===== config.mk =====
export PLATFORM = ihp-sg13g2
export DESIGN_NAME = ft2_tx_fifo
export DESIGN_NICKNAME = d
export VERILOG_FILES = /design/src/rtl/ft2_tx_fifo.sv
export SDC_FILE = /design/constraint.sdc
export NUM_CORES = 1
export LEC_CHECK = 0
export ABC_AREA = 1
export CORE_MARGIN = 20
export CORE_UTILIZATION = 60
export DETAILED_ROUTE_END_ITERATION = 10
export DONT_BUFFER_PORTS = 1
export GPL_ROUTABILITY_DRIVEN = 0
export HOLD_SLACK_MARGIN = 0.03
export PLACE_DENSITY = 0.8
export SYNTH_ARGS = -nofsm -noshare
export SYNTH_HDL_FRONTEND = slang
export SYNTH_SLANG_ARGS = --single-unit

===== constraint.sdc =====
create_clock -name clk -period 4 [get_ports clk]
set_clock_uncertainty 0.15 [all_clocks]
set_input_delay 0.6 -clock clk [delete_from_list [all_inputs] [get_ports clk]]
set_output_delay 0.6 -clock clk [all_outputs]
set_load 0.05 [all_outputs]

===== src/rtl/ft2_tx_fifo.sv =====
// Byte FIFO feeding an FT245-style asynchronous write port (TXE#/WR#).
// Each byte is sent as SETUP, STROBE (WR_PULSE cycles), HOLD and RECOVER, and the bus is then released.
module ft2_tx_fifo #(
    parameter int PTR_W    = 4,
    parameter int WR_PULSE = 2
) (
    input  logic             clk,
    input  logic             rst,
    input  logic             in_valid,
    input  logic [7:0]       in_data,
    output logic             in_ready,
    input  logic             txe_n_in,
    output logic             wr_n_out,
    output logic [7:0]       ft2_data_out,
    output logic             ft2_data_oe,
    output logic [PTR_W:0]   level,
    output logic             tx_busy
);

    localparam logic [PTR_W:0]   DEPTH     = {1'b1, {PTR_W{1'b0}}};
    localparam logic [PTR_W:0]   LVL_ZERO  = {(PTR_W+1){1'b0}};
    localparam logic [PTR_W:0]   LVL_ONE   = {{PTR_W{1'b0}}, 1'b1};
    localparam logic [PTR_W-1:0] PTR_ONE   = PTR_W'(1);
    localparam logic [3:0]       CNT_LAST  = 4'(WR_PULSE - 1);

    typedef enum logic [2:0] {
        IDLE    = 3'd0,
        SETUP   = 3'd1,
        STROBE  = 3'd2,
        HOLD    = 3'd3,
        RECOVER = 3'd4
    } state_t;

    state_t           state_q, state_d;
    logic [3:0]       cnt_q, cnt_d;
    logic             wr_n_q, wr_n_d;
    logic             oe_q, oe_d;
    logic [7:0]       data_q, data_d;
    logic [PTR_W-1:0] wr_ptr_q, wr_ptr_d;
    logic [PTR_W-1:0] rd_ptr_q, rd_ptr_d;
    logic [PTR_W:0]   level_q, level_d;
    logic [1:0]       sync_q;
    logic [7:0]       mem_q [2**PTR_W];

    logic             txe_ok_s;
    logic             in_ready_s;
    logic             push_s;
    logic             pop_s;

    assign txe_ok_s   = sync_q[1];
    assign in_ready_s = (level_q != DEPTH);
    assign push_s     = in_valid && in_ready_s;

    // Transmit sequencer; the RECOVER cycle plus the following IDLE cycle form the two-cycle bus-release gap
    always_comb begin
        state_d = state_q;
        cnt_d   = cnt_q;
        wr_n_d  = 1'b1;
        oe_d    = oe_q;
        data_d  = data_q;
        pop_s   = 1'b0;
        case (state_q)
            IDLE: begin
                if (txe_ok_s && (level_q != LVL_ZERO)) begin
                    state_d = SETUP;
                    pop_s   = 1'b1;
                    data_d  = mem_q[rd_ptr_q];
                    oe_d    = 1'b1;
                end else begin
                    oe_d    = 1'b0;
                end
            end
            SETUP: begin
                state_d = STROBE;
                cnt_d   = 4'd0;
                wr_n_d  = 1'b0;
                oe_d    = 1'b1;
            end
            STROBE: begin
                if (cnt_q == CNT_LAST) begin
                    state_d = HOLD;
                    wr_n_d  = 1'b1;
                end else begin
                    cnt_d   = cnt_q + 4'd1;
                    wr_n_d  = 1'b0;
                end
            end
            HOLD: begin
                state_d = RECOVER;
                oe_d    = 1'b0;
            end
            RECOVER: begin
                state_d = IDLE;
                oe_d    = 1'b0;
            end
            default: begin
                state_d = IDLE;
                oe_d    = 1'b0;
            end
        endcase
    end

    // Pointer and occupancy update; a pop never coincides with a push into a full FIFO
    always_comb begin
        wr_ptr_d = push_s ? (wr_ptr_q + PTR_ONE) : wr_ptr_q;
        rd_ptr_d = pop_s  ? (rd_ptr_q + PTR_ONE) : rd_ptr_q;
        case ({push_s, pop_s})
            2'b10:   level_d = level_q + LVL_ONE;
            2'b01:   level_d = level_q - LVL_ONE;
            default: level_d = level_q;
        endcase
    end

    // State, output and pointer registers with synchronous reset
    always_ff @(posedge clk) begin
        if (rst) begin
            state_q  <= IDLE;
            cnt_q    <= 4'd0;
            wr_n_q   <= 1'b1;
            oe_q     <= 1'b0;
            data_q   <= 8'h00;
            wr_ptr_q <= {PTR_W{1'b0}};
            rd_ptr_q <= {PTR_W{1'b0}};
            level_q  <= LVL_ZERO;
            sync_q   <= 2'b00;
        end else begin
            state_q  <= state_d;
            cnt_q    <= cnt_d;
            wr_n_q   <= wr_n_d;
            oe_q     <= oe_d;
            data_q   <= data_d;
            wr_ptr_q <= wr_ptr_d;
            rd_ptr_q <= rd_ptr_d;
            level_q  <= level_d;
            sync_q   <= {sync_q[0], ~txe_n_in};
        end
    end

    // Storage array; contents are meaningless after reset because the pointers restart
    always_ff @(posedge clk) begin
        if (push_s) begin
            mem_q[wr_ptr_q] <= in_data;
        end
    end

    assign in_ready     = in_ready_s;
    assign wr_n_out     = wr_n_q;
    assign ft2_data_out = data_q;
    assign ft2_data_oe  = oe_q;
    assign level        = level_q;
    assign tx_busy      = (state_q != IDLE);

endmodule


## After elaboration in Yosys (flattened, before gate mapping)

Memories as Yosys holds them, arrays and structs flattened. A register that Yosys moved wholly into a read port is not among the register bits.
Cells that the tools add are included.

- Register bits: 24
- Bits in writable memories: 128
- Input bits: 12
- Output and inout bits: 17
- Word-level logic and storage cells: 48
- Memories kept: 1

Memories:

| memory | depth | bits a word | read ports | clocked after memory_dff | wr ports | RTL line | source |
|---|---|---|---|---|---|---|---|
| mem_q | 16 | 8 | 1 | 1 | 1 | 43 | `logic [7:0] mem_q [2**PTR_W];` |

- Add/subtract/negate cells: 5
- Equality and inequality tests: 10
- Muxes and demuxes: 13
- Bitwise operators: 1
- Reductions and logical operators: 10

Operator list:

| kind | count |
|---|---|
| 4-bit by 1-bit adder with 4-bit output, second input constant | 3 |
| 3-bit case mux with 4 select lines | 1 |
| 5-bit case mux with 2 select lines | 1 |
| 4-bit case mux with 2 select lines | 1 |
| 3-bit by 2-bit == test with 1-bit output, second input constant | 2 |
| 3-bit two-way mux | 2 |
| 2-bit inequality test, second input constant | 3 |
| 2-bit AND reduction | 3 |
| 5-bit by 1-bit adder with 5-bit output, second input constant | 1 |
| 1-bit two-way mux | 5 |
| 5-bit inequality test, second input constant | 1 |
| 5-bit nonzero test | 1 |
| 5-bit by 1-bit subtractor with 5-bit output, second input constant | 1 |
| 4-bit by 1-bit == test with 1-bit output, second input constant | 1 |
| 4-bit two-way mux | 1 |
| 2-bit nonzero test | 2 |
| 3-bit by 1-bit == test with 1-bit output, second input constant | 1 |
| 3-bit logical NOT | 1 |
| 1-bit case mux with 3 select lines | 1 |
| 3-bit nonzero test | 1 |
| 2-bit by 1-bit == test with 1-bit output, second input constant | 1 |
| 2-bit == test, second input constant | 1 |
| 1-bit logical AND | 2 |
| 1-bit case mux with 2 select lines | 1 |
| 1-bit NOT | 1 |

## Depth between registers and ports, before layout

Gate-level depths: netlist of run 1.

- Depth after elaboration: 6
- Mapped depth: 14
- Mapped depth without buffers: 13

## Least setup slack after synthesis of run 1

OpenSTA, ideal clock, no wires.

- Path type: register to register
- Start: register level_q[0] (netlist: level[0])
- End: register level_q[4] (netlist: level[4])
- Setup time: 0.121 ns
- Arrival time: 1.509 ns
- Required time: 3.729 ns
- Setup slack: 2.220 ns
- Stages on the path, launching flop included: 14
- Path buffers: 1
- Clock period less this slack: 1.780 ns
- Cell sequence: dfrbpq_1 -> nor2_2 -> nand3_1 -> nand2_2 -> nand3_1 -> buf_4 -> inv_4 -> nand2b_2 -> nand2_1 -> nand2_1 -> nand2b_1 -> nand2_1 -> nand2_1 -> nor2b_1

- Elaborated cells between the ends (all ways): 12
- Those cells by class: add/sub (2); eq/ne (3); mux (3); reduce/logical (4)

RTL lines:

| item | RTL line | source |
|---|---|---|
| from (decl) | 41 | `logic [PTR_W:0] level_q, level_d;` |
| from (signal assigned) | 134 | `level_q <= level_d;` |
| 5-bit inequality test * | 51 | `assign in_ready_s = (level_q != DEPTH);` |
| via in_ready | 11 | `output logic in_ready,` |
| 1-bit logical AND * | 52 | `assign push_s = in_valid && in_ready_s;` |
| 2-bit by 1-bit == test with 1-bit output / 2-bit == test (equally long branches) | 107 | `case ({push_s, pop_s})` |
| 5-bit case mux with 2 select lines / 2-bit nonzero test (equally long branches) | - |  |

Mark *: on every way through the listed nets, which the timed path passes. The rest lies on a longest branch.
A chain may end at the register's enable or synchronous reset.

## Final worst setup path of run 1

- Start: register level_q[0] (netlist: level[0])
- End: memory mem_q[10][5]

- Cells in the longest elaborated chain, start to end: 4

Ends and longest elaborated chain:

| item | RTL line | source |
|---|---|---|
| 5-bit inequality test | 51 |  |
| via in_ready | 11 |  |
| 1-bit logical AND | 52 |  |
| 1-bit two-way mux | 141 | `if (push_s) begin` |
| 1-bit two-way mux (implied by the code) | 142 | `mem_q[wr_ptr_q] <= in_data;` |
| to (decl) | 43 |  |

The timed path passes the listed nets, and every way through them passes these cells.

==> flow_summary.json, run 1 <==
{
  "outcome": "finished with violations",
  "violations": "fanout limit",
  "ir_drop_v": 0.00568,
  "track_usage_pct": 9.50,
  "netlist_area_sq_um": 13700,
  "cts_buffers": 49,
  "min_period_over_period_pct": 55.3,
  "clkPwrFrac_pct": 39.5,
  "rsz0062_at_grt": "false",
  "switching_share_pct": 17.2,
  "slew_headroom_pct": 78.0,
  "synth-xor-area-share_pct": 0.318,
  "drt-total-wl_microns": 25100,
  "drive_above_1_share_pct": 7.33,
  "combPwrFrac_pct": 5.4,
  "overflow": 0,
  "first_pass_iters": 4,
  "n_antenna_cell": 0,
  "synth_common_cells": "dfrbpq_1 (160), o21ai_1 (127), nand2_1 (121)",
  "synth_area_leaders": "dfrbpq_1 (57%), o21ai_1 (8.4%), a21oi_1 (7.8%)",
  "cts_max_path_buffers": 3,
  "wl_metal2_microns": 12700,
  "synth_ff_type": "dfrbpq_1",
  "antenna_found_initial": 0,
  "power.switching_uw": 742,
  "endpoint_kind": "register",
  "drv_fanout": 1,
  "timing.hold.ws_ps": 126,
  "path_buf_inv": 3,
  "die_w_microns": 191,
  "clk_pin_slew_ps": 30,
  "ys_warn_count": 1,
  "cts_tree": "built",
  "synth.distinct_cells": 27,
  "top_layer_used": "Metal5",
  "fin_tns_setup_ps": 0,
  "required_ps": 4090,
  "critPathMaxStageDelay_ps": 390,
  "wl_per_cell_microns": 23.6,
  "drtAntennaViolNets": 0,
  "placementRows": 39,
  "clock_latency_ps": 370,
  "drt-initial-drc-count": 324,
  "hold_viol": 0,
  "grt_start_max_net_pins": 21,
  "dp_hpwl_microns": 18900,
  "start_util_pct": 61.6,
  "cp_cell_sequence": "nor2_2 -> nand3_1 -> nand2_2 -> inv_1 -> nand3_1 -> nor2b_1 -> buf_1 -> buf_1 -> nor2_1 -> a21oi_1",
  "worst_slew_pin_slew_ps": 553,
  "yosys.area_share.simple_pct": 16.9,
  "fp.dieArea_sq_um": 36500,
  "cts.sinks": 160,
  "postCtsSetupBuffers": 0,
  "cts_resized": 0,
  "cts-htree-levels": 5,
  "ios": 29,
  "critical_path_class": "reg2reg",
  "clock.fmax_mhz": 452,
  "powerDensity_nw_per_um2": 266,
  "crit_slowest_cell": "dfrbpq_1",
  "synth_comb_area_leader": "compound AO/OA/AOI/OAI gates",
  "arrival_ps": 2300,
  "syn_to_final_growth_pct": 18.7,
  "synth_compound_area_share_pct": 18.3,
  "core_sq_um": 22200,
  "holdCritPathClass": "reg2reg",
  "yosysSeqAreaShare_pct": 57.2,
  "grt_pass1_vias": 6329,
  "via_count": 6148,
  "slew_viol_final": 0,
  "viasPerCell": 5.78,
  "critPathMaxFanout": 8,
  "hold_buffers": 0,
  "routed-wl-metal4_microns": 639,
  "min_period_ps": 2210,
  "chipHeight_microns": 191,
  "io_buffers": 0,
  "synth_area_leader_cell": "dfrbpq_1",
  "startpoint_type": "register",
  "fin_nets": 1078,
  "setup_viol": 0,
  "nWellTaps": 0,
  "cts-root-buf": "buf_8",
  "synth_mux_area_share_pct": 0,
  "p_int_uw": 3580,
  "power.leakage_uw": 0.469,
  "drc": 0,
  "yosys.area.top_type_share_pct": 57.2,
  "cap_violations": 0,
  "power_frac_seq_pct": 55.1,
  "cp_top_family": "simple AND/OR/NAND/NOR gates",
  "synthCells": 841,
  "wl_metal3_microns": 11800,
  "synth_seq_cells": 160,
  "avgSynthCellArea_sq_um": 16.3,
  "grt_first_pass_wirelength_microns": 40100,
  "synth_most_common_cell": "dfrbpq_1"
}
-- through the flow --
step / area [sq um] / util [%] / std cells / total power [uW] / setup WS (ps)
finish: 16300 / 73.2 / 1064 / 4320 / 1790
global route: 16300 / 73.2 / 1064 / 4440 / 1600
CTS: 16300 / 73.2 / 1064 / 4320 / 1780
detailed placement: 14700 / 66.4 / 1015 / 2620 / 1810
global placement: 14700 / 66.4 / 1015 / 2610 / 1860
floorplan: 14900 / - / 1000 / 2560 / 2220
-- power groups by stage --
stage                     logic [uW]  clock network, uW  registers [uW]
after global routing             266               1780            2390
after detailed placement         223                  0            2400
after global placement           216                  0            2400
after floorplan                  172                  0            2380
after CTS                        228               1710            2380
final                            233               1710            2380
-- sequential cells by signal (all words and copies together) (netlist names) --
name and cells:
wr_n_out 1, ft2_data_oe 1, cnt_q 4, level 5
mem_q 128, wr_ptr_q 4, state_q 3, ft2_data_out 8
sync_q 2, rd_ptr_q 4
-- layer usage --
layer	vias to the layer above	GRT usage [%]
Metal5	-	0
Metal4	2	0.0618
Metal3	119	15.8
Metal2	2800	23.0
Metal1	3227	-
-- area by class of cell --
class	count	area [sq um]
multi-input cells	560	4870
inverters	63	356
repair buffers	72	523
clock buffers	49	1500
tie cells	160	1160
fillers	977	5970
flip-flops and latches	160	7840
-- cell usage in the layout (no fill, tap or decap), types with 2 or more instances in the layout --
master,Yosys,layout
a21oi_2,3,3
nand3_1,42,42
buf_1,25,72
a21oi_1,118,118
nand2_1,121,121
nor4_1,2,2
tiehi,1,160
inv_4,2,2
o21ai_1,127,127
buf_16,0,16
nor2_1,78,78
inv_1,60,60
dfrbpq_1,160,160
buf_8,9,33
nor2_2,11,11
a221oi_1,8,8
a22oi_1,12,12
xnor2_1,3,3
nand2_2,10,10
nor2b_1,11,11
nor3_1,9,9
nand2b_1,2,2
-- cell families after synthesis --
| group | after synthesis |
|---|---|
| XOR/XNOR | 3 |
| buffers and inverters | 120 |
| other | 1 |
| AO/OA/AOI/OAI | 268 |
| flip-flops | 160 |
| AND/OR/NAND/NOR | 289 |
-- worst paths after layout --
check	from	end	slack [ps]	depth (start not counted)
min	sync_q[0]	sync_q[1]	130	1
max reg2reg	level[0]	mem_q[10][5]	1790	10
max	level[0]	mem_q[10][5]	1790	10
min reg2reg	sync_q[0]	sync_q[1]	130	1
Note: power is estimated with default switching activity, not from simulation.
==> run 2, diff against run 1 <==
Settings changed: CORE_UTILIZATION 60 to 56, PLACE_DENSITY 0.8 to 0.78.
Clock period 4 ns to 1.8 ns, I/O delays scaled along.
==> flow_summary.json, run 2 (synthesis gave the netlist of run 1 again) <==
{
  "outcome": "finished with violations",
  "violations": "fanout limit",
  "ios": 29,
  "drt-initial-drc-count": 365,
  "drtAntennaViolNets": 0,
  "design_area_sq_um": 16600,
  "wl_metal3_microns": 12300,
  "n_antenna_cell": 0,
  "cts-root-buf": "buf_8",
  "fp.dieArea_sq_um": 38600,
  "first_pass_iters": 4,
  "cap_violations": 0,
  "nWellTaps": 0,
  "placementRows": 40,
  "layout_common_cells": "dfrbpq_1 (160), tiehi (160), o21ai_1 (127), nand2_1 (121), a21oi_1 (118)",
  "syn_to_final_growth_pct": 21.3,
  "via_count": 6302,
  "setup_viol": 0,
  "rsz0062_at_grt": "false",
  "cts_buffers": 49,
  "grt_first_pass_wirelength_microns": 41000,
  "largest_reg_flops": 128,
  "startpoint_type": "input port",
  "wl_metal2_microns": 13200,
  "drt-total-wl_microns": 26300,
  "powerDensity_nw_per_um2": 583,
  "cts_max_path_buffers": 3,
  "track_usage_pct": 9.27,
  "drv_fanout": 1,
  "power.leakage_uw": 0.543,
  "slew_viol_final": 0,
  "holdCritPathClass": "reg2reg",
  "cts-htree-levels": 5,
  "drive_above_1_share_pct": 7.81,
  "die_w_microns": 196,
  "grt_pass1_vias": 6265,
  "critical_path_class": "in2reg",
  "post-route-util_pct": 70.4,
  "largest-register": "mem_q",
  "min_period_ps": 1710,
  "start_util_pct": 58.1,
  "ir_drop_v": 0.00970,
  "antenna_found_initial": 0,
  "clock_latency_ps": 370,
  "slew_headroom_pct": 87.0,
  "overflow": 0,
  "wl_per_cell_microns": 24.1,
  "chipHeight_microns": 196,
  "endpoint_kind": "register",
  "routed-wl-metal4_microns": 769,
  "clock.fmax_mhz": 586,
  "hold_viol": 0,
  "fin_tns_setup_ps": 0,
  "dp_hpwl_microns": 19600,
  "drc": 0,
  "cts_tree": "built",
  "critPathMaxFanout": 8,
  "viasPerCell": 5.79,
  "arrival_ps": 1800,
  "required_ps": 1890,
  "core_sq_um": 23600,
  "clk_pin_slew_ps": 30,
  "fin_nets": 1103,
  "worst_slew_pin_slew_ps": 327,
  "grt_start_max_net_pins": 20,
  "cts.sinks": 160,
  "min_period_over_period_pct": 94.9,
  "io_buffers": 0,
  "dpl_cell_area_sq_um": 14900
}
## run 2: changes by cell type in the layout (fill, tap and decap cells not counted)
| cell | change |
|---|---|
| buf_1 | +6 |
| buf_2 | +2 |
| dlygate4sd3_1 | +12 |
| buf_4 | +2 |
| buf_8 | +3 |
## run 2: worst max-delay path, stage by stage
cell,delay [ps]
dlygate4sd3_1,370
buf_1,170
buf_1,210
buf_1,190
inv_1,180
buf_1,230
o21ai_1,80
a21oi_1,90
## run 2: per-layer routing
layer | track usage [%] | vias up | part of all wire, %
Metal4 | 0.0115 | 0 | 2.9
Metal5 | 0 | - | 0
Metal1 | - | 3277 | -
Metal2 | 22.6 | 2884 | 50
Metal3 | 15.3 | 141 | 47
## run 2: what timing repair did
item,in CTS,in global routing
endpoints found under the hold margin,88,0
gates resized for setup,0,0
setup buffers,0,0
hold buffers,12,0
## run 2: per-stage QoR
stage / std cells / hold WS (ps) / power [uW] / setup WS [ps]
floorplan: 1000 / 96.4 / 5680 / 20.2
global placement: 1025 / 100 / 5820 / 195
detailed placement: 1025 / 108 / 5850 / 194
CTS: 1086 / 119 / 9670 / 153
global route: 1089 / 124 / 9950 / 10.6
finish: 1089 / 113 / 9680 / 92.2
## run 2: area by class of cell
| cell class | count | area (sq um) |
|---|---|---|
| Multi-Input combinational cell | 560 | 4870 |
| Sequential cell | 160 | 7840 |
| Timing Repair Buffer | 97 | 880 |
| Inverter | 63 | 356 |
| Clock buffer | 49 | 1500 |
| Fill cell | 1068 | 6980 |
| Tie cell | 160 | 1160 |
## run 2: path summary, 6_finish.rpt
kind,startpoint,end,slack [ps],cells past startpoint
worst max-delay path,rst,ft2_data_out[0],90,8
worst min-delay path,sync_q[0],sync_q[1],110,1
worst max register to register,rd_ptr_q[1],ft2_data_out[7],120,9
worst min register to register,sync_q[0],sync_q[1],110,1
## run 2: power breakdown
part	switching (uW)	internal, uW
Combinational	385	195
Clock	1180	2630
Sequential	125	5160
Total	1690	7980
==> run 3, diff against run 2 <==
Settings changed: CORE_UTILIZATION 56 to 60, PLACE_DENSITY 0.78 to 0.8.
Clock period 1.8 ns to 2.1 ns, I/O delays scaled along.
==> flow_summary.json, run 3 (synthesis gave the netlist of run 1 again) <==
{
  "track_usage_pct": 9.74,
  "arrival_ps": 1850,
  "placementRows": 39,
  "required_ps": 2190,
  "critical_path_class": "reg2reg",
  "layout_common_cells": "dfrbpq_1 (160), tiehi (160), o21ai_1 (127), nand2_1 (121), a21oi_1 (118)",
  "via_count": 6305,
  "drtAntennaViolNets": 0,
  "hold_viol": 0,
  "ir_drop_v": 0.0122,
  "clock_latency_ps": 370,
  "min_period_ps": 1760,
  "cts_buffers": 49,
  "drt-initial-drc-count": 312,
  "cts_max_path_buffers": 3,
  "startpoint_type": "register",
  "cts-htree-levels": 5,
  "fin_nets": 1101,
  "setup_viol": 0,
  "worst_slew_pin_slew_ps": 411,
  "min_period_over_period_pct": 83.8,
  "io_buffers": 0,
  "nWellTaps": 0,
  "rsz0062_at_grt": "false",
  "drv_fanout": 1,
  "cap_violations": 0,
  "grt_pass1_vias": 6387,
  "critPathMaxFanout": 8,
  "dp_hpwl_microns": 19500,
  "drt-total-wl_microns": 26300,
  "cts_tree": "built",
  "overflow": 0,
  "syn_to_final_growth_pct": 20.7,
  "violations": "fanout limit",
  "fp.dieArea_sq_um": 36500,
  "antenna_found_initial": 0,
  "ios": 29,
  "power.leakage_uw": 0.460,
  "fin_tns_setup_ps": 0,
  "slew_viol_final": 0,
  "cts.sinks": 160,
  "chipHeight_microns": 191,
  "endpoint_kind": "register",
  "clk_pin_slew_ps": 30,
  "post-route-util_pct": 74.4,
  "powerDensity_nw_per_um2": 500,
  "clock.fmax_mhz": 568,
  "largest_reg_flops": 128,
  "start_util_pct": 61.6,
  "drive_above_1_share_pct": 7.36,
  "holdCritPathClass": "in2reg",
  "viasPerCell": 5.80,
  "grt_first_pass_wirelength_microns": 41000,
  "slew_headroom_pct": 83.6,
  "n_antenna_cell": 0,
  "largest-register": "mem_q",
  "core_sq_um": 22200,
  "first_pass_iters": 5,
  "drc": 0,
  "grt_start_max_net_pins": 21,
  "die_w_microns": 191,
  "cts-root-buf": "buf_8",
  "wl_per_cell_microns": 24.2,
  "outcome": "finished with violations",
  "power_uw": 8270
}
==> run 3: changes by cell type in the layout (fill, tap and decap cells not counted), sizes merged <==
cell / before / now
buf: 134 / 133
dlygate4sd3: 12 / 11
==> run 3: worst paths after layout <==
path               startpoint         endpoint  slack, ps  cells after the start
setup / recovery  rd_ptr_q[0]  ft2_data_out[2]        340                     11
hold / removal     in_data[1]      mem_q[4][1]         60                      2
setup reg to reg  rd_ptr_q[0]  ft2_data_out[2]        340                     11
hold reg to reg     sync_q[0]        sync_q[1]        120                      1
==> run 3: timing repair <==
item,CTS,global route
gates resized for setup,0,0
hold buffers,11,0
endpoints found under the setup margin,0,0
setup buffers,0,0
endpoints found under the hold margin,74,0
==> run 3: worst max-delay path, stage by stage (launching register included) <==
cell and delay, ps:
dfrbpq_1 220, inv_1 150, buf_2 160, buf_1 160, buf_1 190, a21oi_1 90, o21ai_1 80, nand3_1 140
nand3_1 70, a21oi_1 100, a21oi_1 80, nor2_1 40
==> run 3: area by class of cell <==
class	count	area, sq um
clock buffers	49	1500
flip-flops and latches	160	7840
inverters	63	356
tie cells	160	1160
fillers	974	5680
multi-input cells	560	4870
repair buffers	95	807
==> run 3: stage by stage <==
stage	std cells	cell area, sq um	hold slack [ps]	setup WS, ps
after floorplan	1000	14900	96.4	320
after global placement	1024	14800	115	449
after detailed placement	1024	14800	115	436
after CTS	1084	16500	51.8	350
after global routing	1087	16500	54.4	193
final	1087	16500	63.7	340
==> run 3: per-layer routing <==
layer / up-vias / wire length [microns] / global-route usage [%]
Metal5: - / 0 / 0
Metal4: 0 / 837 / 0
Metal3: 150 / 12100 / 16.3
Metal2: 2878 / 13300 / 23.5
Metal1: 3277 / - / -
==> run 3: where the power goes <==
| group | total [uW] | switching [uW] | internal (uW) |
|---|---|---|---|
| registers | 4530 | 107 | 4420 |
| clock network | 3250 | 993 | 2260 |
| logic | 491 | 328 | 163 |
